File: src/rtl/ov7670_reg_sequencer_if.sv
// ov7670_reg_sequencer_if
//   Command channel between the register sequencer and an SCCB master.
//   master modport: drives cmd_valid / cmd_data / cmd_chan, samples cmd_ready.
//   slave modport : samples the command, drives cmd_ready.
//   cmd_data[15:8] is the camera register, cmd_data[7:0] the value to write.
interface ov7670_reg_sequencer_if #(
    parameter int unsigned CHANNELS = 2
);
    localparam int unsigned CH_W = (CHANNELS > 1) ? $clog2(CHANNELS) : 1;

    logic            cmd_valid;
    logic            cmd_ready;
    logic [15:0]     cmd_data;
    logic [CH_W-1:0] cmd_chan;

    modport master (
        output cmd_valid,
        output cmd_data,
        output cmd_chan,
        input  cmd_ready
    );

    modport slave (
        input  cmd_valid,
        input  cmd_data,
        input  cmd_chan,
        output cmd_ready
    );
endinterface

File: src/rtl/ov7670_reg_sequencer.sv
// ov7670_reg_sequencer
//   Walks a register table once per camera and hands each {reg,value} word to an
//   SCCB master. 16'hFFFF ends a camera's table, 16'hF0nn waits nn milliseconds,
//   anything else is issued verbatim on cmd_chan = current camera.
// Ports:
//   clk, rst_n  clock, asynchronous active-low reset
//   start       one-cycle pulse that begins a full run (ignored while busy)
//   rom_addr    table read address; rom_data arrives one cycle later (registered ROM)
//   cmd         command channel (master side)
//   busy        run in progress
//   done        per-camera completion flags, held until the next start or reset
//   err         table ran off its last address without an end marker
module ov7670_reg_sequencer #(
    parameter int unsigned CHANNELS     = 2,
    parameter int unsigned ROM_AW       = 8,
    parameter int unsigned TICKS_PER_MS = 25000
) (
    input  logic                   clk,
    input  logic                   rst_n,
    input  logic                   start,
    output logic [ROM_AW-1:0]      rom_addr,
    input  logic [15:0]            rom_data,
    ov7670_reg_sequencer_if.master cmd,
    output logic                   busy,
    output logic [CHANNELS-1:0]    done,
    output logic                   err
);
    localparam int unsigned CH_W  = (CHANNELS > 1) ? $clog2(CHANNELS) : 1;
    // 8 bits for nn plus enough to hold TICKS_PER_MS; 255*T always fits
    localparam int unsigned CNT_W = 8 + $clog2(TICKS_PER_MS);
    localparam logic [ROM_AW-1:0] ADDR_LAST = {ROM_AW{1'b1}};
    localparam logic [CH_W-1:0]   CHAN_LAST = CH_W'(CHANNELS - 1);

    typedef enum logic [3:0] {
        StIdle, StFetch, StWaitRom, StDecode, StIssue,
        StDelay, StNextCh, StFinish, StError
    } state_e;

    state_e              state_q, state_d;
    logic [ROM_AW-1:0]   addr_q, addr_d;
    logic [CH_W-1:0]     chan_q, chan_d;
    logic [CNT_W-1:0]    cnt_q, cnt_d;
    logic                cmd_valid_q, cmd_valid_d;
    logic [15:0]         cmd_data_q, cmd_data_d;
    logic                busy_q, busy_d;
    logic [CHANNELS-1:0] done_q, done_d;
    logic                err_q, err_d;
    // Low for the first cycle after reset release so a start there is not taken
    logic                armed_q;
    logic                advance;

    always_ff @(posedge clk or negedge rst_n) begin
        if (!rst_n) begin
            state_q     <= StIdle;
            addr_q      <= '0;
            chan_q      <= '0;
            cnt_q       <= '0;
            cmd_valid_q <= 1'b0;
            cmd_data_q  <= '0;
            busy_q      <= 1'b0;
            done_q      <= '0;
            err_q       <= 1'b0;
            armed_q     <= 1'b0;
        end else begin
            state_q     <= state_d;
            addr_q      <= addr_d;
            chan_q      <= chan_d;
            cnt_q       <= cnt_d;
            cmd_valid_q <= cmd_valid_d;
            cmd_data_q  <= cmd_data_d;
            busy_q      <= busy_d;
            done_q      <= done_d;
            err_q       <= err_d;
            armed_q     <= 1'b1;
        end
    end

    always_comb begin
        state_d     = state_q;
        addr_d      = addr_q;
        chan_d      = chan_q;
        cnt_d       = cnt_q;
        cmd_valid_d = cmd_valid_q;
        cmd_data_d  = cmd_data_q;
        busy_d      = busy_q;
        done_d      = done_q;
        err_d       = err_q;
        advance     = 1'b0;

        case (state_q)
            StIdle, StError: begin
                if (start && armed_q) begin
                    busy_d  = 1'b1;
                    chan_d  = '0;
                    addr_d  = '0;
                    done_d  = '0;
                    err_d   = 1'b0;
                    state_d = StFetch;
                end
            end
            StFetch:   state_d = StWaitRom;
            StWaitRom: state_d = StDecode;
            StDecode: begin
                if (rom_data == 16'hFFFF) begin
                    state_d = StNextCh;
                end else if (rom_data[15:8] == 8'hF0) begin
                    cnt_d   = CNT_W'(rom_data[7:0]) * CNT_W'(TICKS_PER_MS);
                    state_d = StDelay;
                end else begin
                    cmd_data_d  = rom_data;
                    cmd_valid_d = 1'b1;
                    state_d     = StIssue;
                end
            end
            StIssue: begin
                if (cmd.cmd_ready) begin
                    cmd_valid_d = 1'b0;
                    advance     = 1'b1;
                end
            end
            StDelay: begin
                // A loaded count of N occupies exactly N cycles here (0 and 1 both take one)
                if (cnt_q <= CNT_W'(1)) begin
                    cnt_d   = '0;
                    advance = 1'b1;
                end else begin
                    cnt_d = cnt_q - CNT_W'(1);
                end
            end
            StNextCh: begin
                done_d[chan_q] = 1'b1;
                if (chan_q < CHAN_LAST) begin
                    chan_d  = chan_q + CH_W'(1);
                    addr_d  = '0;
                    state_d = StFetch;
                end else begin
                    state_d = StFinish;
                end
            end
            StFinish: begin
                busy_d  = 1'b0;
                state_d = StIdle;
            end
            default: state_d = StIdle;
        endcase

        // Moving past the last table slot without an end marker is a table fault
        if (advance) begin
            if (addr_q == ADDR_LAST) begin
                err_d   = 1'b1;
                busy_d  = 1'b0;
                state_d = StError;
            end else begin
                addr_d  = addr_q + ROM_AW'(1);
                state_d = StFetch;
            end
        end
    end

    assign rom_addr      = addr_q;
    assign cmd.cmd_valid = cmd_valid_q;
    assign cmd.cmd_data  = cmd_data_q;
    assign cmd.cmd_chan  = chan_q;
    assign busy          = busy_q;
    assign done          = done_q;
    assign err           = err_q;
endmodule
File: src/flat_wrapper.sv
// flat-port wrapper written by rule: the top's interface ports become plain ports
module ov7670_reg_sequencer_flat 
#(
    parameter int unsigned CHANNELS     = 2,
    parameter int unsigned ROM_AW       = 8,
    parameter int unsigned TICKS_PER_MS = 25000
)
  (clk, rst_n, start, rom_addr, rom_data, busy, done, err, cmd_cmd_valid, cmd_cmd_data, cmd_cmd_chan, cmd_cmd_ready);
  ov7670_reg_sequencer_if #(.CHANNELS(CHANNELS)) cmd_i ();
  input  logic clk;
  input  logic rst_n;
  input  logic start;
  output logic [ROM_AW-1:0] rom_addr;
  input  logic [15:0] rom_data;
  output logic busy;
  output logic [CHANNELS-1:0] done;
  output logic err;
  output wire logic [$bits(cmd_i.cmd_valid)-1:0] cmd_cmd_valid;
  output wire logic [$bits(cmd_i.cmd_data)-1:0] cmd_cmd_data;
  output wire logic [$bits(cmd_i.cmd_chan)-1:0] cmd_cmd_chan;
  input wire logic [$bits(cmd_i.cmd_ready)-1:0] cmd_cmd_ready;
  assign cmd_cmd_valid = cmd_i.cmd_valid;
  assign cmd_cmd_data = cmd_i.cmd_data;
  assign cmd_cmd_chan = cmd_i.cmd_chan;
  assign cmd_i.cmd_ready = cmd_cmd_ready;
  ov7670_reg_sequencer #(.CHANNELS(CHANNELS), .ROM_AW(ROM_AW), .TICKS_PER_MS(TICKS_PER_MS)) u_core (.clk(clk), .rst_n(rst_n), .start(start), .rom_addr(rom_addr), .rom_data(rom_data), .cmd(cmd_i), .busy(busy), .done(done), .err(err));
endmodule
File: config.mk
export PLATFORM = ihp-sg13g2
export DESIGN_NAME = ov7670_reg_sequencer_flat
export DESIGN_NICKNAME = d
export VERILOG_FILES = /design/src/rtl/ov7670_reg_sequencer_if.sv /design/src/rtl/ov7670_reg_sequencer.sv /design/src/flat_wrapper.sv
export SDC_FILE = /design/constraint.sdc
export NUM_CORES = 1
export LEC_CHECK = 0
export BUFFER_PORTS_ARGS = -buffer_cell sg13g2_buf_2
export CAP_MARGIN = 20
export CORE_UTILIZATION = 30
export CTS_BUF_LIST = sg13g2_buf_16
export CTS_CLUSTER_DIAMETER = 120
export DETAILED_ROUTE_END_ITERATION = 8
export RECOVER_POWER = 50
export SYNTH_ARGS = -nofsm -noshare
export SYNTH_HDL_FRONTEND = slang
export SYNTH_SLANG_ARGS = --single-unit
File: constraint.sdc
create_clock -name clk -period 1.6 [get_ports clk]
set_input_delay 0.32 -clock clk [delete_from_list [all_inputs] [get_ports clk]]
set_output_delay 0.32 -clock clk [all_outputs]
set_load 0.005 [all_outputs]
# Yosys cells after proc, flatten, opt, wreduce, memory -nomap -nowiden

Index checks and enable logic that the tools add are counted.

$add $sub $neg: 3
Multipliers: 1
$lt $le $gt $ge: 4
Eq/ne operators: 19
Multiplexer cells: 38
Bitwise logic cells: 3
Reduce and logical (&&, ||, !) cells: 14

Operators by type and width:

| cell                                                                              | number |
|---|---|
| 23-bit two-way mux                                                                | 3 |
| 23-bit one-hot mux with 2 select lines                                            | 1 |
| 8-bit two-way mux                                                                 | 4 |
| 4-bit one-hot mux with 6 select lines                                             | 1 |
| 23-bit by 1-bit less-or-equal comparator with 1-bit output, second input constant | 1 |
| 23-bit by 1-bit subtractor with 23-bit output, second input constant              | 1 |
| 8-bit by 12-bit multiplier with 20-bit output, second input constant              | 1 |
| 16-bit equality test, second input constant                                       | 1 |
| 4-bit by 3-bit equality test with 1-bit output, second input constant             | 4 |
| 8-bit equality test, second input constant                                        | 2 |
| 1-bit two-way mux                                                                 | 16 |
| 4-bit two-way mux                                                                 | 4 |
| 8-bit one-hot mux with 2 select lines                                             | 1 |
| 3-bit AND reduction                                                               | 3 |
| 8-bit by 1-bit adder with 8-bit output, second input constant                     | 1 |
| 4-bit by 2-bit equality test with 1-bit output, second input constant             | 2 |
| 2-bit by 1-bit inequality test with 1-bit output, second input constant           | 4 |
| 1-bit one-hot mux with 2 select lines                                             | 4 |
| 2-bit inequality test, second input constant                                      | 3 |
| 2-bit nonzero test                                                                | 3 |
| 4-bit by 1-bit equality test with 1-bit output, second input constant             | 1 |
| 4-bit equality test, second input constant                                        | 1 |
| 4-bit zero test                                                                   | 1 |
| 2-bit one-hot mux with 2 select lines                                             | 1 |
| 14 further kinds                                                                  | 18 |

Register bits after elaboration: 58
Input bits: 20
Output and inout bits: 30

# Logic depth before layout (Yosys ltp)

Gate-level depths: netlist of the first run.

Depth in word-level cells: 6
Depth in mapped cells: 13
Gate-level depth less buffers: 9

# Least setup slack after synthesis of the first run

OpenSTA, ideal clock, no wires.

Path kind: input port to flip-flop
From: input port rom_data[5]
To: register u_core.cnt_q[15]
Data arrival time: 1.585 ns
Slack: -0.112 ns
Stages on the path: 10
Cell sequence: buf_16 -> buf_16 -> xor2_1 -> nand4_1 -> a21o_1 -> a22oi_1 -> o21ai_1 -> o21ai_1 -> mux2_1 -> o21ai_1

Longest elaborated chain between the ends: 4
Elaborated cells on any way between the ends: 7

Ends and longest elaborated chain:

| item                                          | RTL line                    | source |
|---|---|---|
| start: declaration                            | flat_wrapper.sv:14          | `input logic [15:0] rom_data;` |
| 8-bit by 12-bit multiplier with 20-bit output | ov7670_reg_sequencer.sv:107 | `cnt_d = CNT_W'(rom_data[7:0]) * CNT_W'(TICKS_PER_MS);` |
| 23-bit two-way mux                            | ov7670_reg_sequencer.sv:106 | `end else if (rom_data[15:8] == 8'hF0) begin` |
| 23-bit two-way mux                            | ov7670_reg_sequencer.sv:104 | `if (rom_data == 16'hFFFF) begin` |
| 23-bit one-hot mux with 2 select lines        | ov7670_reg_sequencer.sv:90  | `case (state_q)` |
| end signal: assignment                        | ov7670_reg_sequencer.sv:68  | `cnt_q <= cnt_d;` |
| end: declaration                              | ov7670_reg_sequencer.sv:42  | `logic [CNT_W-1:0] cnt_q, cnt_d;` |

Parallel ways exist; a longest one is shown, timed or not. The select of a mux whose other input is x is not followed.
A chain may end at the register's enable or synchronous reset.

# Final worst setup path of the first run

From: input port rom_data[0]
To: register u_core.cnt_q[16]

The elaborated chain is that of the path after synthesis.

==> flow_summary.yaml, run 1 <==
layout:
  drive_gt1_share_pct: 15.38
  fin_area_sq_um: 13270
  final_nets: 1108
  synthToLayoutAreaGrowth_pct: 35.89
  diodes: 0
yosys:
  yosysSeqAreaShare_pct: 29.11
  synth_nets: 784
  yosys_register_bits: 58
  synthSimpleGateAreaFrac_pct: 28.14
  synth_xor_area_share_pct: 6.394
  netlist_instances: 764
  syn_avg_cell_area_sq_um: 12.78
  synth_comb_area_leader: "simple AND/OR/NAND/NOR gates"
  synth.mux.area_fraction_pct: 3.346
  synth_ff_type: "dfrbpq_1"
  syn_area_sq_um: 9763
  ys_warn_count: 1
  synth_compound_area_share_pct: 24.06
  synthDistinctLibCells: 36
power_and_ir_drop:
  vdd_ir_drop_max_v: 0.01201
  leakage_nw: 1243
  power_per_cell_area_nw_per_um2: 550.0
timing:
  finalCriticalPeriod_ns: 1.642
  worst_slew_pin_slew_ns: 0.2608
  max_freq_mhz: 608.9
  slew_headroom_pct: 89.60
  drv_fanout: 1
  hold_ws_ns: 0.2795
  finClkSkew_ns: 0.005546
  rsz0062_at_grt: "true"
  hold_violations: 0
  setup_viol: 5
  slew_viol_final: 0
  fin_ws_ns: -0.04244
  post-route-period-util_pct: 102.7
die:
  dieHeight_microns: 215.4
  core_sq_um: 31980
  die-area_sq_um: 46400
  ios: 50
  start_util_pct: 30.53
  dieWidth_microns: 215.4
  nWellTaps: 0
  num_rows: 47
cts:
  cts_tree: "built"
  cts.sinks: 58
  clockBufferDepth: 2
  clock-root-buffer: "buf_16"
  clk_pin_slew_ns: 0.02
  h-tree-depth: 4
  insertion_delay_ns: 0.21
  cts_hold_buffers: 0
  cts-buffers-inserted: 17
detailed_routing:
  wirelength_microns: 25110
  wl_metal3_microns: 11020
  drc: 0
  dr.first_iter.drc_count: 457
  vias: 6600
  drt-metal2-wl_microns: 12480
  wl_per_cell_microns: 22.99
  postRouteAntennaNets: 0
  dr_wl_metal4_microns: 1590
  drt_pre_antenna_iters: 5
  routed_via_density: 6.044
grt:
  antenna_found_initial: 0
  grt_overflow: 0
  track_usage_pct: 7.156
  grt_pass1_wl_microns: 39560
  grt_max_degree: 17
  grt_pass1_vias: 6457
place:
  post_dp_cell_area_sq_um: 11800
  dp_hpwl_microns: 20280
  portBuffers: 49
  dp_slack_ns: -0.3237
  gp_congestion: 0.5173
min_path:
  hp-class: "reg -> reg"
worst_setup_path:
  crit_fanout: 8
  timing.rr.end: "u_core.cnt_q[17]"
  ff2ff_setup_slack_ns: 0.09
  critPathKind: "in -> reg"
  critPathLaunch: "rom_data[0]"
  arrival_ns: 1.73
  crit_required_ns: 1.69
  worstPathCellList: "buf_4 -> nor2b_2 -> buf_2 -> nand3_1 -> nand4_1 -> buf_2 -> xnor2_1 -> xnor2_1 -> buf_1 -> nand2_2 -> nor4_2 -> buf_1 -> o21ai_1 -> nand3_1"
  slowest_stage: "nor4_2"
  r2r_cells: 9
  worstSetupEndpoint: "u_core.cnt_q[16]"
  startpoint_type: "input port"
  r2r_start: "u_core.cnt_q[0]"
  max_stage_delay_ns: 0.17
  end_kind: "register"
outcome:
  status: "finished with violations"
  violations: "max-fanout violations, negative setup slack"
run:
  cap_viol_max_count: 0
-- metal layers --
| metal | vias to the layer above | track usage (%) | part of all wire [%] |
|---|---|---|---|
| Metal1 | 3362 | - | - |
| Metal2 | 2992 | 17.71 | 50 |
| Metal3 | 244 | 11.39 | 44 |
| Metal4 | 2 | 0.1618 | 6.3 |
| Metal5 | - | 0 | 0.064 |
-- repair_timing --
item	in CTS	in global routing
gates resized for setup	19	43
gates cloned	0	0
endpoints found under the setup margin	24	39
pin swaps	18	44
setup buffers	21	21
-- cells by family (layout without fill, tap and decap cells) --
family	count (synthesis)	in the layout
XOR/XNOR	43	43
multiplexers	18	18
other	1	1
buffers and inverters	88	416
AO/OA/AOI/OAI	237	237
flip-flops	58	58
AND/OR/NAND/NOR	319	319
-- power by group --
part | internal, W | switching, W
logic | 0.00107 | 0.00121
registers | 0.00267 | 0.000249
clock network | 0.00154 | 0.000548
total | 0.00528 | 0.00201
-- worst min path at each step --
stage	end	from	cells after the start	slack [ns]
2_1_floorplan	u_core.cnt_q[9]	u_core.cnt_q[9]	2	0.26
3_3_place_gp	u_core.cmd.cmd_data[3]	u_core.cmd.cmd_data[3]	2	0.27
3_5_place_dp	u_core.cnt_q[9]	u_core.cnt_q[9]	2	0.28
4_1_cts	u_core.cmd.cmd_data[3]	u_core.cmd.cmd_data[3]	2	0.28
5_1_grt	u_core.cmd.cmd_data[12]	rom_data[12]	2	0.30
6_report	u_core.cmd.cmd_data[3]	u_core.cmd.cmd_data[3]	2	0.28
-- cells in the mapped netlist (2+ instances only) --
master    number  area share, %
nand4_1       12            1.3
buf_2         23            2.1
xor2_1         9            1.3
dfrbpq_1      58             29
nand3_1       25            2.3
buf_16         2           0.93
and4_1         2           0.30
nand2_1       81            6.0
a221oi_1      11            1.6
nor3_1        26            2.4
nor2b_1       28            2.6
or4_1          4           0.59
mux2_1        18            3.3
a22oi_1       32            3.6
a21oi_1       59            5.5
buf_4          6           0.89
a21o_1        21            2.7
or3_1          4           0.52
buf_8          7            1.7
nand3b_1       4           0.52
or2_1          6           0.56
nor2_1        71            5.3
nor2b_2        3           0.39
o21ai_1      113             11
and2_1        14            1.3
inv_1         26            1.4
xnor2_1       34            5.1
and3_1         3           0.39
nor4_1         8           0.89
buf_1         23            1.7
nand2b_1      26            2.4
-- through the flow --
step / power, W / instances / utilization, % / setup TNS [ns]
2_1_floorplan: 0.004207 / 764 / - / -0.3783
3_3_place_gp: 0.005052 / 1029 / 36.89 / -6.264
3_5_place_dp: 0.005093 / 1029 / 36.89 / -7.325
4_1_cts: 0.007244 / 1073 / 40.31 / -0.006227
5_1_grt: 0.007672 / 1092 / 41.49 / -0.8964
6_report: 0.007297 / 1092 / 41.49 / -0.1294
-- worst max-delay path: cells and delay by family --
kind            cells  cell delay (ns)
simple gates        6             0.57
buf+inv             5             0.51
xor+xnor            2             0.27
compound gates      1             0.06
-- registers in the layout (all words and copies together) (netlist names) --
| register | cells |
|---|---|
| u_core.armed_q | 1 |
| u_core.busy | 1 |
| u_core.cmd.cmd_chan | 1 |
| u_core.cmd.cmd_data | 16 |
| u_core.cmd.cmd_valid | 1 |
| u_core.cnt_q | 23 |
| u_core.done | 2 |
| u_core.err | 1 |
| u_core.rom_addr | 8 |
| u_core.state_q | 4 |
-- cell type report --
type                    instances  area, sq um
multi-input cells             617         6191
flip-flops and latches         58         2841
fillers                      2065        18710
repair buffers                366         3270
clock buffers                  17        771.1
tie cells                       1        7.258
clock inverters                 6        32.66
inverters                      27        154.2
-- placed cells by master, fill, tap and decap left out, types with 12 or more instances in the layout --
cell type	n
buf_1	253
o21ai_1	113
buf_2	81
nand2_1	80
nor2_1	67
dfrbpq_1	58
a21oi_1	53
xnor2_1	34
a22oi_1	32
inv_1	29
nand2b_1	26
nand3_1	25
nor3_1	22
nor2b_1	21
a21o_1	21
buf_16	19
buf_8	19
mux2_1	18
nand4_1	12
and2_1	12
Power figures use the tool's default switching activity.
==> run 2, diff against run 1 <==
--- a/config.mk
+++ b/config.mk
@@ -7,6 +7,7 @@
 export LEC_CHECK = 0
 export BUFFER_PORTS_ARGS = -buffer_cell sg13g2_buf_2
 export CAP_MARGIN = 20
+export CORE_ASPECT_RATIO = 1.1
 export CORE_UTILIZATION = 30
 export CTS_BUF_LIST = sg13g2_buf_16
 export CTS_CLUSTER_DIAMETER = 120
==> run 2 against run 1 <==
Effect of this change: the flow still finishes with violations (max-fanout violations, negative setup slack); combinational power barely moved; final cell count is 1.3% higher; setup slack better by 0.0067 ns; core utilization grew 1.6 points; non-clock buffer count rose by 14; die area hardly changed; wire length increased by 2.3%; hold slack barely moved; maximum frequency up 0.41%; critical path type unchanged; clock-buffer cell count stayed put; global-route usage barely moved; sequential power barely moved.
==> flow_summary.yaml, run 2 (synthesized netlist as in run 1, its figures left out) <==
outcome:
  status: "finished with violations"
  violations: "max-fanout violations, negative setup slack"
detailed_routing:
  wirelength_microns: 25670
  wl_per_cell_microns: 23.21
  vias: 6709
  postRouteAntennaNets: 0
  drt_pre_antenna_iters: 5
  routed_via_density: 6.066
  dr.first_iter.drc_count: 435
  drc: 0
layout:
  top_register: "u_core.cnt_q"
  largest_reg_flops: 23
  diodes: 0
  final_nets: 1122
  synthToLayoutAreaGrowth_pct: 40.22
  layout_commonest_cell: "buf_1"
  layout_common_cells: "buf_1, o21ai_1, nand2_1"
  drive_gt1_share_pct: 15.91
  num-fill-cells: 1993
  final_util_pct: 43.13
  fin_area_sq_um: 13690
  layout.cells.non_filler: 1106
timing:
  slew_viol_final: 0
  max_freq_mhz: 611.3
  fin_ws_ns: -0.03575
  slew_headroom_pct: 89.78
  post-route-period-util_pct: 102.2
  finClkSkew_ns: 0.005166
  worst_slew_pin_slew_ns: 0.2562
  rsz0062_at_grt: "true"
  hold_violations: 0
  finalCriticalPeriod_ns: 1.636
  drv_fanout: 1
  setup_viol: 5
  hold_ws_ns: 0.2799
die:
  dieHeight_microns: 224.2
  core_sq_um: 31740
  dieWidth_microns: 207.0
  die-area_sq_um: 46410
  nWellTaps: 0
  ios: 50
  start_util_pct: 30.76
  num_rows: 49
place:
  gp_congestion: 0.5107
  post_dp_cell_area_sq_um: 11860
  dp_hpwl_microns: 20200
  dp.cells: 1036
  portBuffers: 49
power_and_ir_drop:
  seqPwrFrac_pct: 40.0
  power_frac_clock_pct: 28.7
  cellInternalPower_w: 0.005296
  p_comb_share_pct: 31.4
  sw_frac_of_total_pct: 27.39
  vdd_ir_drop_max_v: 0.01087
  power_per_cell_area_nw_per_um2: 532.9
  power_w: 0.007295
  leakage_nw: 1216
  power.switching_w: 0.001998
min_path:
  min_to: "u_core.cmd.cmd_data[6]"
  hp-class: "reg -> reg"
  min_from: "u_core.cmd.cmd_data[6]"
  hold_depth: 2
grt:
  grt_pass1_vias: 6384
  use_metal2_pct: 18.08
  metal4_usage_pct: 0.3633
  antenna_found_initial: 0
  grt_max_degree: 17
  grt_overflow: 0
  metal3_usage_pct: 10.96
  globalRoute.busiestLayer: "Metal2"
  grt_pass1_wl_microns: 39850
  track_usage_pct: 7.185
worst_setup_path:
  crit_fanout: 6
  crit_required_ns: 1.68
  startpoint_type: "input port"
  ff2ff_setup_slack_ns: 0.09
  r2r_cells: 9
  critPathKind: "in -> reg"
  end_kind: "register"
  arrival_ns: 1.72
  r2r_start: "u_core.cnt_q[0]"
  timing.rr.end: "u_core.cnt_q[17]"
run:
  cap_viol_max_count: 0
cts:
  cts.sinks: 58
  clock-root-buffer: "buf_16"
  clk_pin_slew_ns: 0.02
  cts-buffers-inserted: 17
  cts_tree: "built"
  insertion_delay_ns: 0.21
  clockBufferDepth: 2
  h-tree-depth: 4
-- run 2: power groups by stage --
stage	combinational (W)	sequential, W	clock (W)
2_1_floorplan	0.00135	0.00286	0
3_3_place_gp	0.00211	0.00292	0
3_5_place_dp	0.00214	0.00293	0
4_1_cts	0.00221	0.00292	0.00211
5_1_grt	0.00254	0.00297	0.00217
6_report	0.00229	0.00291	0.00209
-- run 2: worst max-delay path by stage --
stage | start | to | depth (start not counted)
floorplan | rom_data[1] | u_core.cnt_q[15] | 10
global placement | rom_data[6] | u_core.cnt_q[16] | 11
detailed placement | rom_data[5] | u_core.cnt_q[15] | 11
CTS | rom_data[0] | u_core.cnt_q[21] | 13
global route | rom_data[5] | u_core.cnt_q[21] | 13
finish | rom_data[5] | u_core.cnt_q[21] | 13
-- run 2: cell type report --
type / count / area (sq um) / share of cell area (%)
tie cells: 1 / 7.258 / 0.05302
flip-flops and latches: 58 / 2841 / 20.76
repair buffers: 380 / 3669 / 26.80
clock inverters: 6 / 32.66 / 0.2386
inverters: 27 / 154.2 / 1.127
multi-input cells: 617 / 6214 / 45.39
clock buffers: 17 / 771.1 / 5.633
-- run 2: timing repair --
item / in CTS / in global routing
endpoints found under the setup margin: 11 / 34
gates resized for setup: 40 / 54
pin swaps: 29 / 52
endpoints found under the hold margin: 0 / 0
hold buffers: 0 / 0
setup buffers: 22 / 31
-- run 2: through the flow --
step                setup slack, ns  setup TNS (ns)
floorplan                  -0.08939         -0.3783
global placement            -0.3079          -5.223
detailed placement          -0.3313          -6.078
CTS                        -0.01462        -0.01462
global route                -0.1667          -1.174
finish                     -0.03575        -0.07275
-- run 2: critical path, cell delays in order --
cell and delay [ns]:
buf_16 0.06, buf_16 0.07, nor2b_2 0.09, buf_2 0.08
a22oi_1 0.09, nand4_1 0.12, buf_2 0.11, xnor2_1 0.14
o21ai_1 0.17, a21oi_2 0.07, or3_1 0.17, a221oi_1 0.15
a21oi_1 0.08
-- run 2: per-layer routing --
metal | wire length, microns | part of all wire (%)
Metal5 | 0 | 0
Metal3 | 10730 | 42
Metal4 | 1714 | 6.7
Metal2 | 13230 | 52
==> run 3, diff against run 2 <==
--- a/config.mk
+++ b/config.mk
@@ -5,13 +5,14 @@
 export SDC_FILE = /design/constraint.sdc
 export NUM_CORES = 1
 export LEC_CHECK = 0
-export BUFFER_PORTS_ARGS = -buffer_cell sg13g2_buf_2
+export BUFFER_PORTS_ARGS = -buffer_cell sg13g2_buf_4
 export CAP_MARGIN = 20
 export CORE_ASPECT_RATIO = 1.1
 export CORE_UTILIZATION = 30
 export CTS_BUF_LIST = sg13g2_buf_16
 export CTS_CLUSTER_DIAMETER = 120
 export DETAILED_ROUTE_END_ITERATION = 8
+export PLACE_DENSITY = 0.44
 export RECOVER_POWER = 50
 export SYNTH_ARGS = -nofsm -noshare
 export SYNTH_HDL_FRONTEND = slang
==> run 3 against run 2 <==
Effect of this change: the flow still finishes with violations (max-fanout violations, negative setup slack); critical path depth did not move; largest power group unchanged; via count shrank 1.4%; register-to-register slack barely moved; highest routed layer unchanged; largest cell class unchanged; combinational power increased by 8.7%; critical endpoint unchanged; sequential cell count stayed put; cell area is 0.56% higher; final cell count shrank 1.2%.
==> flow_summary.yaml, run 3 (synthesized netlist as in run 1, its figures left out) <==
worst_setup_path:
  r2r_cells: 10
  slowest_stage: "or3_1"
  crit_fanout: 5
  worstPathCellList: "buf_16 -> buf_16 -> nor2b_2 -> buf_2 -> a22oi_1 -> nand4_1 -> buf_2 -> xnor2_1 -> o21ai_1 -> a21oi_2 -> or3_1 -> a221oi_1 -> a21oi_1"
  crit_required_ns: 1.70
  ff2ff_setup_slack_ns: 0.10
  startpoint_type: "input port"
  critPathKind: "in -> reg"
  end_kind: "register"
  max_stage_delay_ns: 0.17
  arrival_ns: 1.77
  r2r_start: "u_core.cnt_q[21]"
  timing.rr.end: "u_core.rom_addr[1]"
place:
  post_dp_cell_area_sq_um: 12170
  dp_slack_ns: -0.3999
  gp_congestion: 0.5427
  dp_hpwl_microns: 22840
  portBuffers: 49
power_and_ir_drop:
  vdd_ir_drop_max_v: 0.03107
  power_per_cell_area_nw_per_um2: 546.1
  power_w: 0.007518
  leakage_nw: 1197
die:
  num_rows: 49
  dieHeight_microns: 224.2
  dieWidth_microns: 207.0
  ios: 50
  start_util_pct: 30.76
  nWellTaps: 0
  die-area_sq_um: 46410
  core_sq_um: 31740
detailed_routing:
  postRouteAntennaNets: 0
  wl_per_cell_microns: 25.77
  dr.first_iter.drc_count: 479
  routed_via_density: 6.051
  wirelength_microns: 28160
  drc: 0
  drt_pre_antenna_iters: 5
  vias: 6614
layout:
  largest_reg_flops: 23
  layout_commonest_cell: "buf_1"
  synthToLayoutAreaGrowth_pct: 41.00
  multi_input_area_sq_um: 6240
  top_register: "u_core.cnt_q"
  drive_gt1_share_pct: 16.29
  seq_area_sq_um: 2841
  final_nets: 1109
  layout_common_cells: "buf_1, o21ai_1, nand2_1"
  diodes: 0
  fin_area_sq_um: 13770
  num-fill-cells: 2090
grt:
  track_usage_pct: 7.988
  grt_overflow: 0
  use_metal2_pct: 20.34
  metal4_usage_pct: 0.4006
  globalRoute.busiestLayer: "Metal2"
  antenna_found_initial: 0
  grt_max_degree: 17
  metal3_usage_pct: 11.99
  grt_pass1_wl_microns: 42760
  grt_pass1_vias: 6639
timing:
  finalCriticalPeriod_ns: 1.676
  setup_viol: 9
  fin_ws_ns: -0.07601
  totalNegativeSetupSlack_ns: -0.3684
  hold_violations: 0
  max_freq_mhz: 596.7
  slew_headroom_pct: 88.48
  drv_fanout: 1
  worst_slew_pin_slew_ns: 0.2889
  post-route-period-util_pct: 104.8
  finClkSkew_ns: 0.01245
  slew_viol_final: 0
  rsz0062_at_grt: "true"
  hold_ws_ns: 0.2794
min_path:
  hp-class: "reg -> reg"
  hold_depth: 2
  min_from: "u_core.cmd.cmd_data[1]"
  min_to: "u_core.cmd.cmd_data[1]"
cts:
  insertion_delay_ns: 0.23
  h-tree-depth: 4
  clk_pin_slew_ns: 0.02
  clockBufferDepth: 2
  cts.sinks: 58
  cts_tree: "built"
  cts_hold_buffers: 0
  clock-root-buffer: "buf_16"
  cts-buffers-inserted: 17
outcome:
  violations: "max-fanout violations, negative setup slack"
  status: "finished with violations"
run:
  cap_viol_max_count: 0
## run 3: cell count changes in the layout (fill, tap and decap cells not counted), sizes merged
cell         before  now
dlygate4sd2       0    5
buf             397  379
## run 3: where the power goes
| group | internal (W) | total, W | switching (W) |
|---|---|---|---|
| Combinational | 0.00123 | 0.00249 | 0.00126 |
| Clock | 0.00154 | 0.00211 | 0.000567 |
| Sequential | 0.00267 | 0.00292 | 0.000242 |
## run 3: final cells by class
cell class / instances / share of cell area (%)
Clock buffer: 17 / 5.602
Clock inverter: 6 / 0.2372
Inverter: 27 / 1.107
Multi-Input combinational cell: 617 / 45.33
Sequential cell: 58 / 20.64
Tie cell: 1 / 0.05272
Timing Repair Buffer: 367 / 27.03
## run 3: worst max-delay path by stage
stage	slack, ns	startpoint	to	cells after the start
3_3_place_gp	-0.38	rom_data[7]	u_core.cnt_q[18]	12
3_5_place_dp	-0.40	rom_data[5]	u_core.cnt_q[18]	11
6_report	-0.08	rom_data[1]	u_core.cnt_q[21]	13
5_1_grt	-0.12	rom_data[1]	u_core.cnt_q[13]	12
2_1_floorplan	-0.09	rom_data[1]	u_core.cnt_q[15]	10
4_1_cts	-0.07	rom_data[1]	u_core.cnt_q[13]	12
## run 3: worst max-delay path, delay by kind of cell
kind / cells / cell delay [ns]
simple gates: 3 / 0.40
compound gates: 5 / 0.56
xor+xnor: 1 / 0.13
buf+inv: 4 / 0.34
## run 3: repair_timing
item	in CTS	in global routing
gates cloned	0	0
resized for setup	29	50
endpoints found under the setup margin	26	37
pin swaps	31	53
setup buffers	28	16
## run 3: layer usage
layer / vias up / routed length [microns]
Metal2: 3030 / 15190
Metal5: - / 0
Metal3: 208 / 11420
Metal4: 0 / 1555
Metal1: 3376 / -
## run 3: per-stage QoR
stage               std cells  utilization, %
finish                   1093           43.37
global route             1093           43.37
CTS                      1081           42.16
detailed placement       1032           38.36
global placement         1032           38.36
floorplan                 764               -
